File: config.mk
export PLATFORM = ihp-sg13g2
export DESIGN_NAME = mem_port_arbiter
export DESIGN_NICKNAME = d
export VERILOG_FILES = /design/src/rtl/mem_port_arbiter.sv
export SDC_FILE = /design/constraint.sdc
export NUM_CORES = 1
export LEC_CHECK = 0
export BUFFER_PORTS_ARGS = -buffer_cell sg13g2_buf_2
export CORE_UTILIZATION = 45
export DETAILED_ROUTE_END_ITERATION = 6
export PLACE_DENSITY = 0.82
export SYNTH_ARGS = -nofsm -noshare
export SYNTH_HDL_FRONTEND = slang
export SYNTH_SLANG_ARGS = --single-unit
File: constraint.sdc
create_clock -name clk -period 1 [get_ports clk]
set_input_delay 0 -clock clk [delete_from_list [all_inputs] [get_ports clk]]
set_output_delay 0 -clock clk [all_outputs]
set_load 0.03 [all_outputs]
File: src/rtl/mem_port_arbiter.sv
// Three-requester arbiter (MMU, DBUS, IF) in front of a single memory port,
// with anti-starvation for instruction fetch and a watchdog on memory completion.
module mem_port_arbiter #(
   parameter int TIMEOUT    = 15,
   parameter int STARVE_MAX = 4
) (
   input  logic        clk,
   input  logic        rst_n,
   input  logic        if_req_i,
   input  logic [31:0] if_addr_i,
   input  logic        mmu_req_i,
   input  logic [31:0] mmu_addr_i,
   input  logic        dbus_req_i,
   input  logic [31:0] dbus_addr_i,
   input  logic        dbus_we_i,
   input  logic [3:0]  dbus_be_i,
   input  logic [31:0] dbus_wdata_i,
   output logic        if_ack_o,
   output logic        mmu_ack_o,
   output logic        dbus_ack_o,
   output logic [31:0] rdata_o,
   output logic        mem_req_o,
   output logic [31:0] mem_addr_o,
   output logic        mem_we_o,
   output logic [3:0]  mem_be_o,
   output logic [31:0] mem_wdata_o,
   input  logic        mem_ack_i,
   input  logic [31:0] mem_rdata_i,
   output logic        err_timeout_o
);

   typedef enum logic [1:0] {IDLE, ACCESS, DONE} state_t;
   typedef enum logic [1:0] {GNT_IF, GNT_MMU, GNT_DBUS} gnt_t;

   localparam int TW = (TIMEOUT    > 1) ? $clog2(TIMEOUT + 1)    : 1;
   localparam int SW = (STARVE_MAX > 1) ? $clog2(STARVE_MAX + 1) : 1;
   localparam logic [TW-1:0] TO_LAST     = TW'(TIMEOUT - 1);
   localparam logic [SW-1:0] STARVE_FULL = SW'(STARVE_MAX);

   state_t        state_q, state_d;
   gnt_t          gnt_q, gnt_sel;
   logic [31:0]   addr_q, wdata_q, rdata_q;
   logic          we_q, err_q;
   logic [3:0]    be_q;
   logic [TW-1:0] tcnt_q;
   logic [SW-1:0] starve_q;
   logic          any_req, timed_out;

   // NOTE: every signal written here gets a default first so no latch is inferred.
   always_comb begin
      state_d   = state_q;
      gnt_sel   = GNT_IF;
      any_req   = if_req_i | mmu_req_i | dbus_req_i;
      timed_out = (state_q == ACCESS) && !mem_ack_i && (tcnt_q == TO_LAST);

      if (if_req_i && starve_q == STARVE_FULL) gnt_sel = GNT_IF;
      else if (mmu_req_i)                      gnt_sel = GNT_MMU;
      else if (dbus_req_i)                     gnt_sel = GNT_DBUS;

      case (state_q)
         IDLE:    if (any_req) state_d = ACCESS;
         ACCESS:  if (mem_ack_i || timed_out) state_d = DONE;
         DONE:    state_d = IDLE;
         default: state_d = IDLE;
      endcase
   end

   // NOTE: sequential state uses non-blocking assignments so all registers update together.
   always_ff @(posedge clk or negedge rst_n) begin
      if (!rst_n) begin
         state_q  <= IDLE;
         gnt_q    <= GNT_IF;
         addr_q   <= '0;
         we_q     <= 1'b0;
         be_q     <= '0;
         wdata_q  <= '0;
         rdata_q  <= '0;
         tcnt_q   <= '0;
         starve_q <= '0;
         err_q    <= 1'b0;
      end else begin
         state_q <= state_d;
         err_q   <= timed_out;
         case (state_q)
            IDLE: begin
               if (any_req) begin
                  gnt_q  <= gnt_sel;
                  tcnt_q <= '0;
                  if (gnt_sel == GNT_DBUS) begin
                     addr_q  <= dbus_addr_i;
                     we_q    <= dbus_we_i;
                     be_q    <= dbus_be_i;
                     wdata_q <= dbus_wdata_i;
                  end else begin
                     addr_q  <= (gnt_sel == GNT_MMU) ? mmu_addr_i : if_addr_i;
                     we_q    <= 1'b0;
                     be_q    <= 4'hF;
                     wdata_q <= '0;
                  end
                  if (gnt_sel == GNT_IF)
                     starve_q <= '0;
                  else if (if_req_i && starve_q != STARVE_FULL)
                     starve_q <= starve_q + 1'b1;
               end
            end
            ACCESS: begin
               if (mem_ack_i)      rdata_q <= mem_rdata_i;
               else if (timed_out) rdata_q <= '0;
               else                tcnt_q  <= tcnt_q + 1'b1;
            end
            default: ;
         endcase
      end
   end

   // Memory-side fields are only driven while a transaction is in flight.
   assign mem_req_o     = (state_q == ACCESS);
   assign mem_addr_o    = mem_req_o ? {addr_q[31:2], 2'b00} : '0;
   assign mem_we_o      = mem_req_o & we_q;
   assign mem_be_o      = mem_req_o ? be_q : '0;
   assign mem_wdata_o   = mem_req_o ? wdata_q : '0;

   assign if_ack_o      = (state_q == DONE) && (gnt_q == GNT_IF);
   assign mmu_ack_o     = (state_q == DONE) && (gnt_q == GNT_MMU);
   assign dbus_ack_o    = (state_q == DONE) && (gnt_q == GNT_DBUS);
   assign rdata_o       = (state_q == DONE) ? rdata_q : '0;
   assign err_timeout_o = err_q;

endmodule

== Yosys cells after proc, flatten, opt, wreduce, memory -nomap -nowiden ==
Cells that the tools add are included.
Cells by class
  reduce and logical (&&, ||, !) cells: 20
  add/subtract/negate cells: 2
  shift-type cells: 0
  equal/unequal tests: 13
  bitwise operators: 3
  multiply operators: 0
  divide/modulo/power cells: 0
  $lt $le $gt $ge: 0
  multiplexer cells: 23
Operators with widths (number)
  32-bit two-way mux: 8
  4-bit two-way mux: 5
  2-bit two-way mux: 5
  4-bit one-hot mux with 2 select lines: 1
  1-bit logical AND: 7
  2-bit by 1-bit equality test with 1-bit output (second input constant): 3
  2-bit equality test (second input constant): 3
  2-bit logical NOT: 3
  3-bit two-way mux: 2
  2-bit inequality test (second input constant): 3
  2-bit AND reduction: 3
  2-bit nonzero test: 3
  4-bit by 1-bit adder with 4-bit output (second input constant): 1
  4-bit equality test (second input constant): 1
  2-bit one-hot mux with 2 select lines: 1
  4-bit AND reduction: 1
  3-bit by 1-bit adder with 3-bit output (second input constant): 1
  3-bit equality test (second input constant): 1
  3-bit inequality test (second input constant): 1
  3-bit AND reduction: 1
  2-bit by 1-bit inequality test with 1-bit output (second input constant): 1
  1-bit bitwise OR: 2
  1-bit bitwise AND: 1
  1-bit logical NOT: 1
  other kinds (2): 2
Word-level totals
  ROM bits: 0
  flip-flop bits (word level): 113
  input bits: 171
  output and inout port bits: 106
  memories: 0
  memory bits (writable): 0
  latch bits: 0

== Depth between registers and ports, before layout ==
Gate-level depths: netlist of the first run.
  depth in word-level cells: 6
  gate-level depth with buffers: 8
  gate-level depth less buffers: 5

== Worst setup path before layout of the first run ==
OpenSTA, ideal clock, no wires.
  path type: reg-to-reg
  start point: reg state_q[1]
  end point: reg rdata_q[23]
  arrival time: 0.841 ns
  path buffers: 3
  data required time: 0.881 ns
  stages on the path, launching flop included: 9
  period minus slack after synthesis: 0.960 ns
  slack: 0.040 ns
  cells stage by stage: dfrbpq_1 > nand2b_1 > buf_2 > inv_2 > and2_1 > buf_2 > buf_2 > and2_1 > a21o_1
Between the ends
  cells in the longest elaborated chain, start to end: 5
RTL lines
  start: declaration: line 40  | state_t state_q, state_d;
  start signal: assignment: line 82  | state_q <= state_d;
  2-bit by 1-bit equality test with 1-bit output *: line 54, 84
  1-bit logical AND (2 in a row): line 54  | timed_out = (state_q == ACCESS) && !mem_ack_i && (tcnt_q == TO_LAST);
  2-bit nonzero test (no source line)
  2-bit AND reduction (no source line) *
  end signal: assignment: line 107  | if (mem_ack_i) rdata_q <= mem_rdata_i;
  end: declaration: line 42  | logic [31:0] addr_q, wdata_q, rdata_q;
Every way passes the cells marked *; elsewhere a longest branch is shown, timed or not.
A chain may end at the register's enable or synchronous reset.

== Worst setup path in the final report of the first run ==
  start point: reg starve_q[1]
  end point: reg addr_q[6]
Between the ends
  cells in the longest elaborated chain, start to end: 6
  elaborated cells on any way between the ends: 7
  classes of those cells: 3 x eq/ne; 3 x mux; 1 x reduce/logical
RTL lines
  start: declaration: line 46  | logic [SW-1:0] starve_q;
  start signal: assignment: line 103  | starve_q <= starve_q + 1'b1;
  3-bit equality test *: line 56  | if (if_req_i && starve_q == STARVE_FULL) gnt_sel = GNT_IF;
  1-bit logical AND *: line 56
  2-bit two-way mux *: line 56
  2-bit by 1-bit equality test with 1-bit output: line 95  | addr_q <= (gnt_sel == GNT_MMU) ? mmu_addr_i : if_addr_i;
  32-bit two-way mux: line 95
  32-bit two-way mux *: line 89  | if (gnt_sel == GNT_DBUS) begin
  end signal: assignment: line 90  | addr_q <= dbus_addr_i;
  end signal: assignment: line 95
  end: declaration: line 42
Marks and branches as above.

==> results_dict.tcl, run 1 <==
set metrics [dict create \
    slew_headroom_pct 89.3 \
    cp-end-kind "flop" \
    hpwl_um 22100 \
    ant_nets 0 \
    area_growth_pct 84.7 \
    ys_seq_area_share_pct 51.2 \
    setup_ws_ns -0.269 \
    period_needed_ns 1.27 \
    synth_top_cell_area_share_pct 51.2 \
    clk_latency_ns 0.30 \
    grt_pass1_wl_um 54900 \
    core_sq_mm 0.0232 \
    clock_path_buffers 2 \
    post_dp_cell_area_sq_mm 0.0140 \
    antenna_cells 0 \
    power_density_mw_per_mm2 1230 \
    status "finished, violations left" \
    synth_area_per_cell_sq_um 16.8 \
    firstDrtPassIters 5 \
    endpoint "addr_q[6]" \
    crit_type "reg2reg" \
    cts_tree "done" \
    finalMaxSlewViolations 0 \
    holdWs_ns 0.0256 \
    cts_sinks 111 \
    synth_ff_type "dfrbpq_1" \
    hold_class "in2async" \
    synthCells 632 \
    yosysWarnings 1 \
    routedWlPerCell_um 34.8 \
    cts_max_level 4 \
    setup_viol 205 \
    port-buffer-count 268 \
    drtIter0Drc 532 \
    rr_startpoint "starve_q[1]" \
    routed_via_density 6.20 \
    start_kind "flop" \
    maxCapViolCount 0 \
    fp-row-count 40 \
    drive_gt1_share_pct 38.9 \
    r2r_slack_ns -0.27 \
    grt_start_max_net_pins 17 \
    ys_top_cells_by_count "193 x and2_1, 111 x dfrbpq_1, 71 x o21ai_1" \
    via_count 7147 \
    grt_util_all_layers_pct 13.9 \
    cp-startpoint "starve_q[1]" \
    grt_pass1_vias 6854 \
    synth-seq-cells 111 \
    numCtsBuffers 17 \
    gr-total-overflow 0 \
    required_ns 1.11 \
    synth_top_area_cell "dfrbpq_1" \
    arrival_ns 1.37 \
    ir_drop_mv 15.3 \
    min_period_over_period_pct 127 \
    final_nets 1325 \
    rsz0062_at_grt "yes" \
    crit_fanout 8 \
    fin_area_sq_mm 0.0196 \
    failed_checks "fanout limit, setup timing" \
    fin_skew_ns 0.0141 \
    drt_wl_total_um 40100 \
    die_area_sq_mm 0.0356 \
    max_freq_mhz 788 \
    taps 0 \
    gp_congestion 0.592 \
    p_leak_nw 516 \
    synth_area_leaders "dfrbpq_1 51%, and2_1 16%, a21o_1 8.1%" \
    start_util_pct 45.8 \
    path_clk_slew_ns 0.03 \
    die_x_um 189 \
    netlist_area_sq_mm 0.0106 \
    hold_viol 0 \
    die_h_um 189 \
    cts-root-buf "buf_8" \
    synth_most_common_cell "and2_1" \
    r2r_end "addr_q[6]" \
    drv_fanout 1 \
    ioPinCount 277 \
    antenna_found_initial 0 \
    drcViolationCount 0 \
    reg2reg_depth 7 \
    ys_types 27 \
    worstMarginPinSlew_ns 0.269 \
]
-- per-stage QoR --
stage / setup WS (ns) / power (W) / std cells / utilization (%) / setup TNS, ns
after CTS: -0.143 / 0.0219 / 1134 / 80.3 / -12.81
final: -0.269 / 0.0240 / 1153 / 84.7 / -25.14
after detailed placement: -0.134 / 0.0161 / 972 / 60.3 / -5.87
after global placement: -0.137 / 0.0159 / 972 / 60.3 / -5.71
after global routing: -0.363 / 0.0249 / 1153 / 84.7 / -38.80
after floorplan: 0.0405 / 0.0132 / 633 / - / 0
-- flip-flops by register name, summed over array words and instances (netlist names) --
signal / cells
rdata_q: 32
addr_q: 30
gnt_q: 2
wdata_q: 32
be_q: 4
state_q: 2
err_timeout_o: 1
starve_q: 3
tcnt_q: 4
we_q: 1
-- worst min path at each step --
stage | to | depth (start not counted) | slack [ns] | startpoint
after floorplan | addr_q[10] | 0 | 0.1 | rst_n
after global placement | be_q[2] | 3 | 0.17 | dbus_be_i[2]
after detailed placement | be_q[3] | 3 | 0.17 | dbus_be_i[3]
after CTS | addr_q[16] | 4 | 0.01 | mmu_addr_i[16]
after global routing | addr_q[29] | 2 | 0.01 | rst_n
final | addr_q[29] | 2 | 0.03 | rst_n
-- logic make-up (layout without fill, tap and decap cells) --
| family | after synthesis | after routing | share of synthesized area [%] |
|---|---|---|---|
| buffers and inverters | 71 | 591 | 6.89 |
| AND/OR/NAND/NOR | 270 | 270 | 22.5 |
| flip-flops | 111 | 111 | 51.2 |
| XOR/XNOR | 1 | 1 | 0.137 |
| other | 1 | 2 | 0.0684 |
| AO/OA/AOI/OAI | 178 | 178 | 19.2 |
-- cell type report --
cell class	count	area, sq um
flip-flops and latches	111	5450
multi-input cells	449	4570
repair buffers	561	8750
tie cells	2	14.5
inverters	12	67.1
clock buffers	17	749
clock inverters	1	5.44
fillers	679	3550
-- layer usage --
metal,wire [um],global-route usage (%)
Metal5,0,0
Metal3,13800,16.9
Metal2,21600,38.3
Metal4,4730,3.25
-- cells in the final DEF (no fill, tap or decap), drive strengths merged, types with 2 or more instances in the layout --
master / n
nand2b: 7
o21ai: 71
nor2: 9
a21oi: 4
dfrbpq: 111
buf: 448
a22oi: 5
tielo: 2
a221oi: 30
a21o: 68
or2: 2
nand3b: 2
and2: 193
inv: 13
nand4: 2
nand2: 38
nor2b: 6
nor3: 6
nand3: 4
dlygate4sd3: 130
-- critical path, cell delays in order, from the launching register on --
cell	delay [ns]
dfrbpq_2	0.20
buf_2	0.09
nor2b_2	0.10
a21o_1	0.17
buf_8	0.11
buf_8	0.08
o21ai_1	0.09
o21ai_1	0.23
-- power breakdown --
part | switching (W) | internal, W | total (W)
clock network | 0.00128 | 0.00240 | 0.00368
logic | 0.00479 | 0.00626 | 0.0111
registers | 0.000722 | 0.00859 | 0.00931
-- what timing repair did --
| action | CTS | global route |
|---|---|---|
| endpoints found under the setup margin | 169 | 210 |
| setup buffers | 15 | 27 |
| resized for setup | 226 | 130 |
| pin swaps | 36 | 54 |
| hold endpoints to repair | 104 | 0 |
| hold buffers | 130 | 0 |
No activity file was read; power rests on OpenSTA's default activity.
==> run 2, diff against run 1 <==
--- a/config.mk
+++ b/config.mk
@@ -5,10 +5,11 @@
 export SDC_FILE = /design/constraint.sdc
 export NUM_CORES = 1
 export LEC_CHECK = 0
+export ABC_AREA = 1
 export BUFFER_PORTS_ARGS = -buffer_cell sg13g2_buf_2
 export CORE_UTILIZATION = 45
 export DETAILED_ROUTE_END_ITERATION = 6
-export PLACE_DENSITY = 0.82
+export PLACE_DENSITY = 0.81
 export SYNTH_ARGS = -nofsm -noshare
 export SYNTH_HDL_FRONTEND = slang
 export SYNTH_SLANG_ARGS = --single-unit
==> run 2 against run 1 <==
Effect of this change:
- the flow still finishes with violations (fanout limit, setup timing)
- sequential power decreased by 1%
- via count is 9.4% higher
- total power down 3.4%
- clock power barely moved
- synthesized cell count grew 24%
- clock skew down 0.011 ns
==> results_dict.tcl, run 2 <==
set metrics [dict create \
    die_x_um 190 \
    ioPinCount 277 \
    synth_area_per_cell_sq_um 13.9 \
    grt_start_max_net_pins 17 \
    drt_wl_total_um 41200 \
    routed_via_density 5.96 \
    area_growth_pct 79.4 \
    synth_most_common_cell "nand2_1" \
    drt-metal2-wl_um 21100 \
    post_dp_cell_area_sq_mm 0.0139 \
    drv_fanout 1 \
    arrival_ns 1.29 \
    cts-root-buf "buf_8" \
    crit_type "in2reg" \
    fin_area_sq_mm 0.0195 \
    required_ns 1.15 \
    fp-row-count 40 \
    layout_common_cells "236 x buf_2, 142 x dlygate4sd3_1, 128 x nand2_1" \
    finalMaxSlewViolations 0 \
    gr-total-overflow 0 \
    drtIter0Drc 606 \
    status "finished, violations left" \
    final_common_cell "buf_2" \
    wl_metal3_um 14700 \
    grt_util_all_layers_pct 13.0 \
    hold_viol 0 \
    max_freq_mhz 877 \
    crit_fanout 7 \
    synth_ff_type "dfrbpq_1" \
    ys_seq_area_share_pct 50.1 \
    ys_top_cells_by_count "192 x nand2_1, 111 x dfrbpq_1, 102 x nor2_1" \
    synth_area_leaders "dfrbpq_1 50%, nand2_1 13%, nor2_1 6.8%" \
    synth_top_area_cell "dfrbpq_1" \
    taps 0 \
    drcViolationCount 0 \
    setup_viol 196 \
    final_nets 1483 \
    yosysWarnings 1 \
    start_kind "input pin" \
    period_needed_ns 1.14 \
    power_density_mw_per_mm2 1190 \
    dp.cells 1117 \
    setup_ws_ns -0.140 \
    post-place-ws_ns -0.127 \
    hold_class "in2reg" \
    fin_skew_ns 0.00356 \
    antenna_found_initial 0 \
    netlist_area_sq_mm 0.0108 \
    p_leak_nw 509 \
    fin_cells 1311 \
    slew_headroom_pct 90.7 \
    min_period_over_period_pct 114 \
    wl_metal4_um 5430 \
    cp-end-kind "flop" \
    start_util_pct 46.4 \
    total_power_w 0.0232 \
    maxCapViolCount 0 \
    synth-seq-cells 111 \
    synthCells 781 \
    port-buffer-count 268 \
    path_clk_slew_ns 0.03 \
    numCtsBuffers 17 \
    fin_tns_setup_ns -12.26 \
    failed_checks "fanout limit, setup timing" \
    worstMarginPinSlew_ns 0.232 \
    cts_sinks 111 \
    cts_tree "done" \
    grt_pass1_wl_um 52800 \
    ir_drop_mv 35.1 \
    synth_top_cell_area_share_pct 50.1 \
    clock_path_buffers 2 \
    antenna_cells 0 \
    drive_gt1_share_pct 40.4 \
    via_count 7819 \
    ant_nets 0 \
    cts_max_level 4 \
    die_area_sq_mm 0.0362 \
    grt_pass1_vias 7209 \
    reg_top3 "rdata_q x32, wdata_q x32, addr_q x30" \
    top_layer "Metal5" \
    die_h_um 190 \
    gp_congestion 0.597 \
    firstDrtPassIters 4 \
    hpwl_um 21900 \
    ys_types 22 \
    routedWlPerCell_um 31.4 \
    core_sq_mm 0.0234 \
    rsz0062_at_grt "yes" \
    clk_latency_ns 0.29 \
]
[run 2: cell types whose count changed after synthesis, moves of 6 or more]
cell      before  now
nand2_2        0   14
buf_1         29   18
nand3_1        4   65
nor2b_1        4   65
inv_1         11   84
a21o_1        68    0
and2_1       193    0
a221oi_1      30    0
nor2_1         8  102
nand2_1       38  192
nand2b_1       7    1
[run 2: final timing paths]
path / startpoint / endpoint / slack [ns] / cells past startpoint
setup reg to reg: state_q[1] / addr_q[6] / -0.13 / 9
max in group asynchronous: rst_n / addr_q[12] / 0.23 / 4
hold / removal: mmu_addr_i[18] / addr_q[18] / 0.03 / 5
min in group asynchronous: rst_n / rdata_q[26] / 0.36 / 2
setup / recovery: if_req_i / wdata_q[0] / -0.14 / 12
hold reg to reg: addr_q[5] / addr_q[5] / 0.29 / 2
[run 2: critical path, stage by stage]
cell and delay, ns:
dlygate4sd3_1 0.39, buf_2 0.12, nand2_2 0.05, inv_2 0.04, nand2_2 0.05, nand2_2 0.09
buf_2 0.10, nor2_2 0.12, buf_8 0.14, buf_8 0.08, nand2_2 0.05, o21ai_1 0.06
[run 2: area by class of cell]
| class | instances | area, sq um |
|---|---|---|
| flip-flops and latches | 111 | 5440 |
| clock inverters | 1 | 5.44 |
| clock buffers | 17 | 749 |
| fillers | 704 | 3910 |
| multi-input cells | 530 | 4800 |
| tie cells | 2 | 14.5 |
| inverters | 87 | 490 |
| repair buffers | 563 | 7950 |
[run 2: report_power, final]
part           switching, W  internal (W)  total [W]
combinational       0.00501       0.00539     0.0104
sequential         0.000611       0.00856    0.00918
clock               0.00126       0.00240    0.00366
[run 2: cells by family (layout without fill, tap and decap cells)]
kind of cell | after synthesis | in the layout | synth area share, %
buffers and inverters | 139 | 668 | 9.80
xor gates and xnor gates | 2 | 2 | 0.268
other | 1 | 2 | 0.0669
and+or+nand+nor | 449 | 449 | 33.0
AOI/OAI and AO/OA | 79 | 79 | 6.67
DFF | 111 | 111 | 50.1
[run 2: routing by layer]
metal | global-route usage, % | up-vias
Metal1 | - | 3556
Metal4 | 3.12 | 4
Metal3 | 17.4 | 577
Metal5 | 0 | -
Metal2 | 33.9 | 3682
[run 2: per-stage QoR]
stage	hold WS (ns)	utilization, %
3_3_place_gp	0.162	59.6
6_report	0.0287	83.3
4_1_cts	0.000676	77.1
2_1_floorplan	0.0927	-
3_5_place_dp	0.165	59.7
5_1_grt	0.0184	83.3
[run 2: repair_timing]
| item | CTS | global route |
|---|---|---|
| pin swaps | 9 | 35 |
| endpoints found under the setup margin | 176 | 207 |
| hold buffers | 142 | 0 |
| hold endpoints to repair | 101 | 0 |
| resized for setup | 138 | 218 |
| setup buffers | 24 | 12 |
==> run 3, diff against run 2 <==
--- a/config.mk
+++ b/config.mk
@@ -7,9 +7,10 @@
 export LEC_CHECK = 0
 export ABC_AREA = 1
 export BUFFER_PORTS_ARGS = -buffer_cell sg13g2_buf_2
+export CORE_ASPECT_RATIO = 1.25
 export CORE_UTILIZATION = 45
 export DETAILED_ROUTE_END_ITERATION = 6
-export PLACE_DENSITY = 0.81
+export PLACE_DENSITY_LB_ADDON = 0.3
 export SYNTH_ARGS = -nofsm -noshare
 export SYNTH_HDL_FRONTEND = slang
 export SYNTH_SLANG_ARGS = --single-unit
==> run 3 against run 2 <==
Effect of this change:
- the run still ends with fanout limit, setup timing unresolved
- utilization up 4.0 points
- critical path depth down 4
- sequential power about the same
- hold slack worse by 0.0086 ns
==> results_dict.tcl, run 3 (same netlist as run 2, synthesis figures left out) <==
set metrics [dict create \
    clock_path_buffers 2 \
    crit_type "reg2out" \
    ir_drop_mv 22.1 \
    start_kind "flop" \
    antenna_found_initial 0 \
    clk_latency_ns 0.30 \
    drv_fanout 1 \
    drt_wl_total_um 43700 \
    numCtsBuffers 17 \
    multiInputGateArea_sq_mm 0.00487 \
    arrival_ns 1.15 \
    dp.cells 1114 \
    area_growth_pct 89.3 \
    grt_start_max_net_pins 17 \
    fin_cells 1322 \
    setup_ws_ns -0.147 \
    start_util_pct 46.1 \
    cp-end-kind "output pin" \
    drtIter0Drc 702 \
    reg2reg_depth 10 \
    ioPinCount 277 \
    die_x_um 174 \
    cts_tree "done" \
    slew_headroom_pct 90.6 \
    port-buffer-count 268 \
    drcViolationCount 0 \
    layout_common_cells "209 x buf_2, 152 x dlygate4sd3_1, 142 x nand2_1" \
    worstMarginPinSlew_ns 0.236 \
    r2r_end "tcnt_q[1]" \
    drive_gt1_share_pct 42.1 \
    setup_viol 163 \
    ant_nets 0 \
    gp_congestion 0.602 \
    period_needed_ns 1.15 \
    grt_pass1_wl_um 52800 \
    rr_startpoint "state_q[0]" \
    hpwl_um 21800 \
    cts_sinks 111 \
    taps 0 \
    worstHoldPathCells 3 \
    fin_skew_ns 0.00827 \
    cts_max_level 4 \
    path_clk_slew_ns 0.03 \
    total_power_w 0.0242 \
    power_density_mw_per_mm2 1180 \
    fp-row-count 45 \
    final_nets 1494 \
    core_sq_mm 0.0235 \
    routed_via_density 6.03 \
    crit_fanout 8 \
    rsz0062_at_grt "yes" \
    p_leak_nw 493 \
    fillerInstances 621 \
    min_from "if_req_i" \
    required_ns 1.00 \
    via_count 7968 \
    maxCapViolCount 0 \
    grt_pass1_vias 7178 \
    reg_top3 "rdata_q x32, wdata_q x32, addr_q x30" \
    antenna_cells 0 \
    firstDrtPassIters 5 \
    hold_class "in2reg" \
    final_common_cell "buf_2" \
    post_dp_cell_area_sq_mm 0.0140 \
    routedWlPerCell_um 33.0 \
    grt_util_all_layers_pct 13.0 \
    failed_checks "fanout limit, setup timing" \
    cts-root-buf "buf_8" \
    cp-startpoint "state_q[0]" \
    fin_area_sq_mm 0.0205 \
    seq_area_sq_mm 0.00544 \
    min_period_over_period_pct 115 \
    finalMaxSlewViolations 0 \
    max_freq_mhz 872 \
    holdPathEnd "starve_q[1]" \
    hold_viol 0 \
    r2r_slack_ns -0.07 \
    die_area_sq_mm 0.0363 \
    die_h_um 209 \
    gr-total-overflow 0 \
    status "finished, violations left" \
]
## run 3: critical path: stages (launching register included)
cell	delay, ns
dfrbpq_1	0.17
buf_1	0.07
inv_2	0.03
buf_1	0.07
nand2_2	0.05
buf_8	0.11
buf_16	0.08
nor3_2	0.14
buf_8	0.13
## run 3: cell type report
type | count | area share, %
inverters | 87 | 2.47
multi-input cells | 530 | 23.7
clock inverters | 1 | 0.0265
repair buffers | 574 | 43.6
flip-flops and latches | 111 | 26.5
clock buffers | 17 | 3.65
tie cells | 2 | 0.0707
## run 3: worst max-delay path by stage
stage | to | slack, ns
final | mmu_ack_o | -0.15
after floorplan | rdata_q[0] | 0.01
after CTS | mem_wdata_o[26] | -0.11
after detailed placement | addr_q[20] | -0.04
after global placement | addr_q[20] | -0.03
after global routing | mmu_ack_o | -0.21
## run 3: metrics by stage
stage / utilization [%] / setup TNS, ns / hold WS, ns / worst slack (ns)
global route: 87.3 / -21.94 / 0.0223 / -0.214
floorplan: - / 0 / 0.0927 / 0.0115
detailed placement: 59.6 / -0.264 / 0.167 / -0.0423
finish: 87.3 / -9.25 / 0.0200 / -0.147
global placement: 59.6 / -0.0480 / 0.162 / -0.0290
CTS: 77.8 / -9.47 / 0.000936 / -0.111
## run 3: what timing repair did
| item | 4_1_cts | 5_1_grt |
|---|---|---|
| endpoints found under the setup margin | 129 | 205 |
| pin swaps | 5 | 21 |
| endpoints found under the hold margin | 101 | 0 |
| setup buffers | 12 | 28 |
| hold buffers | 152 | 0 |
| gates resized for setup | 147 | 307 |
## run 3: power by group
part	total, W	internal (W)	switching, W
registers	0.00918	0.00857	0.000618
clock network	0.00372	0.00240	0.00132
logic	0.0113	0.00598	0.00528
total	0.0242	0.0169	0.00722
## run 3: metal layers
| layer | track usage, % | vias to the layer above | wire length [um] |
|---|---|---|---|
| Metal5 | 0 | - | 13 |
| Metal4 | 1.72 | 4 | 4650 |
| Metal3 | 17.8 | 575 | 16000 |
| Metal2 | 35.1 | 3814 | 23000 |
| Metal1 | - | 3575 | - |
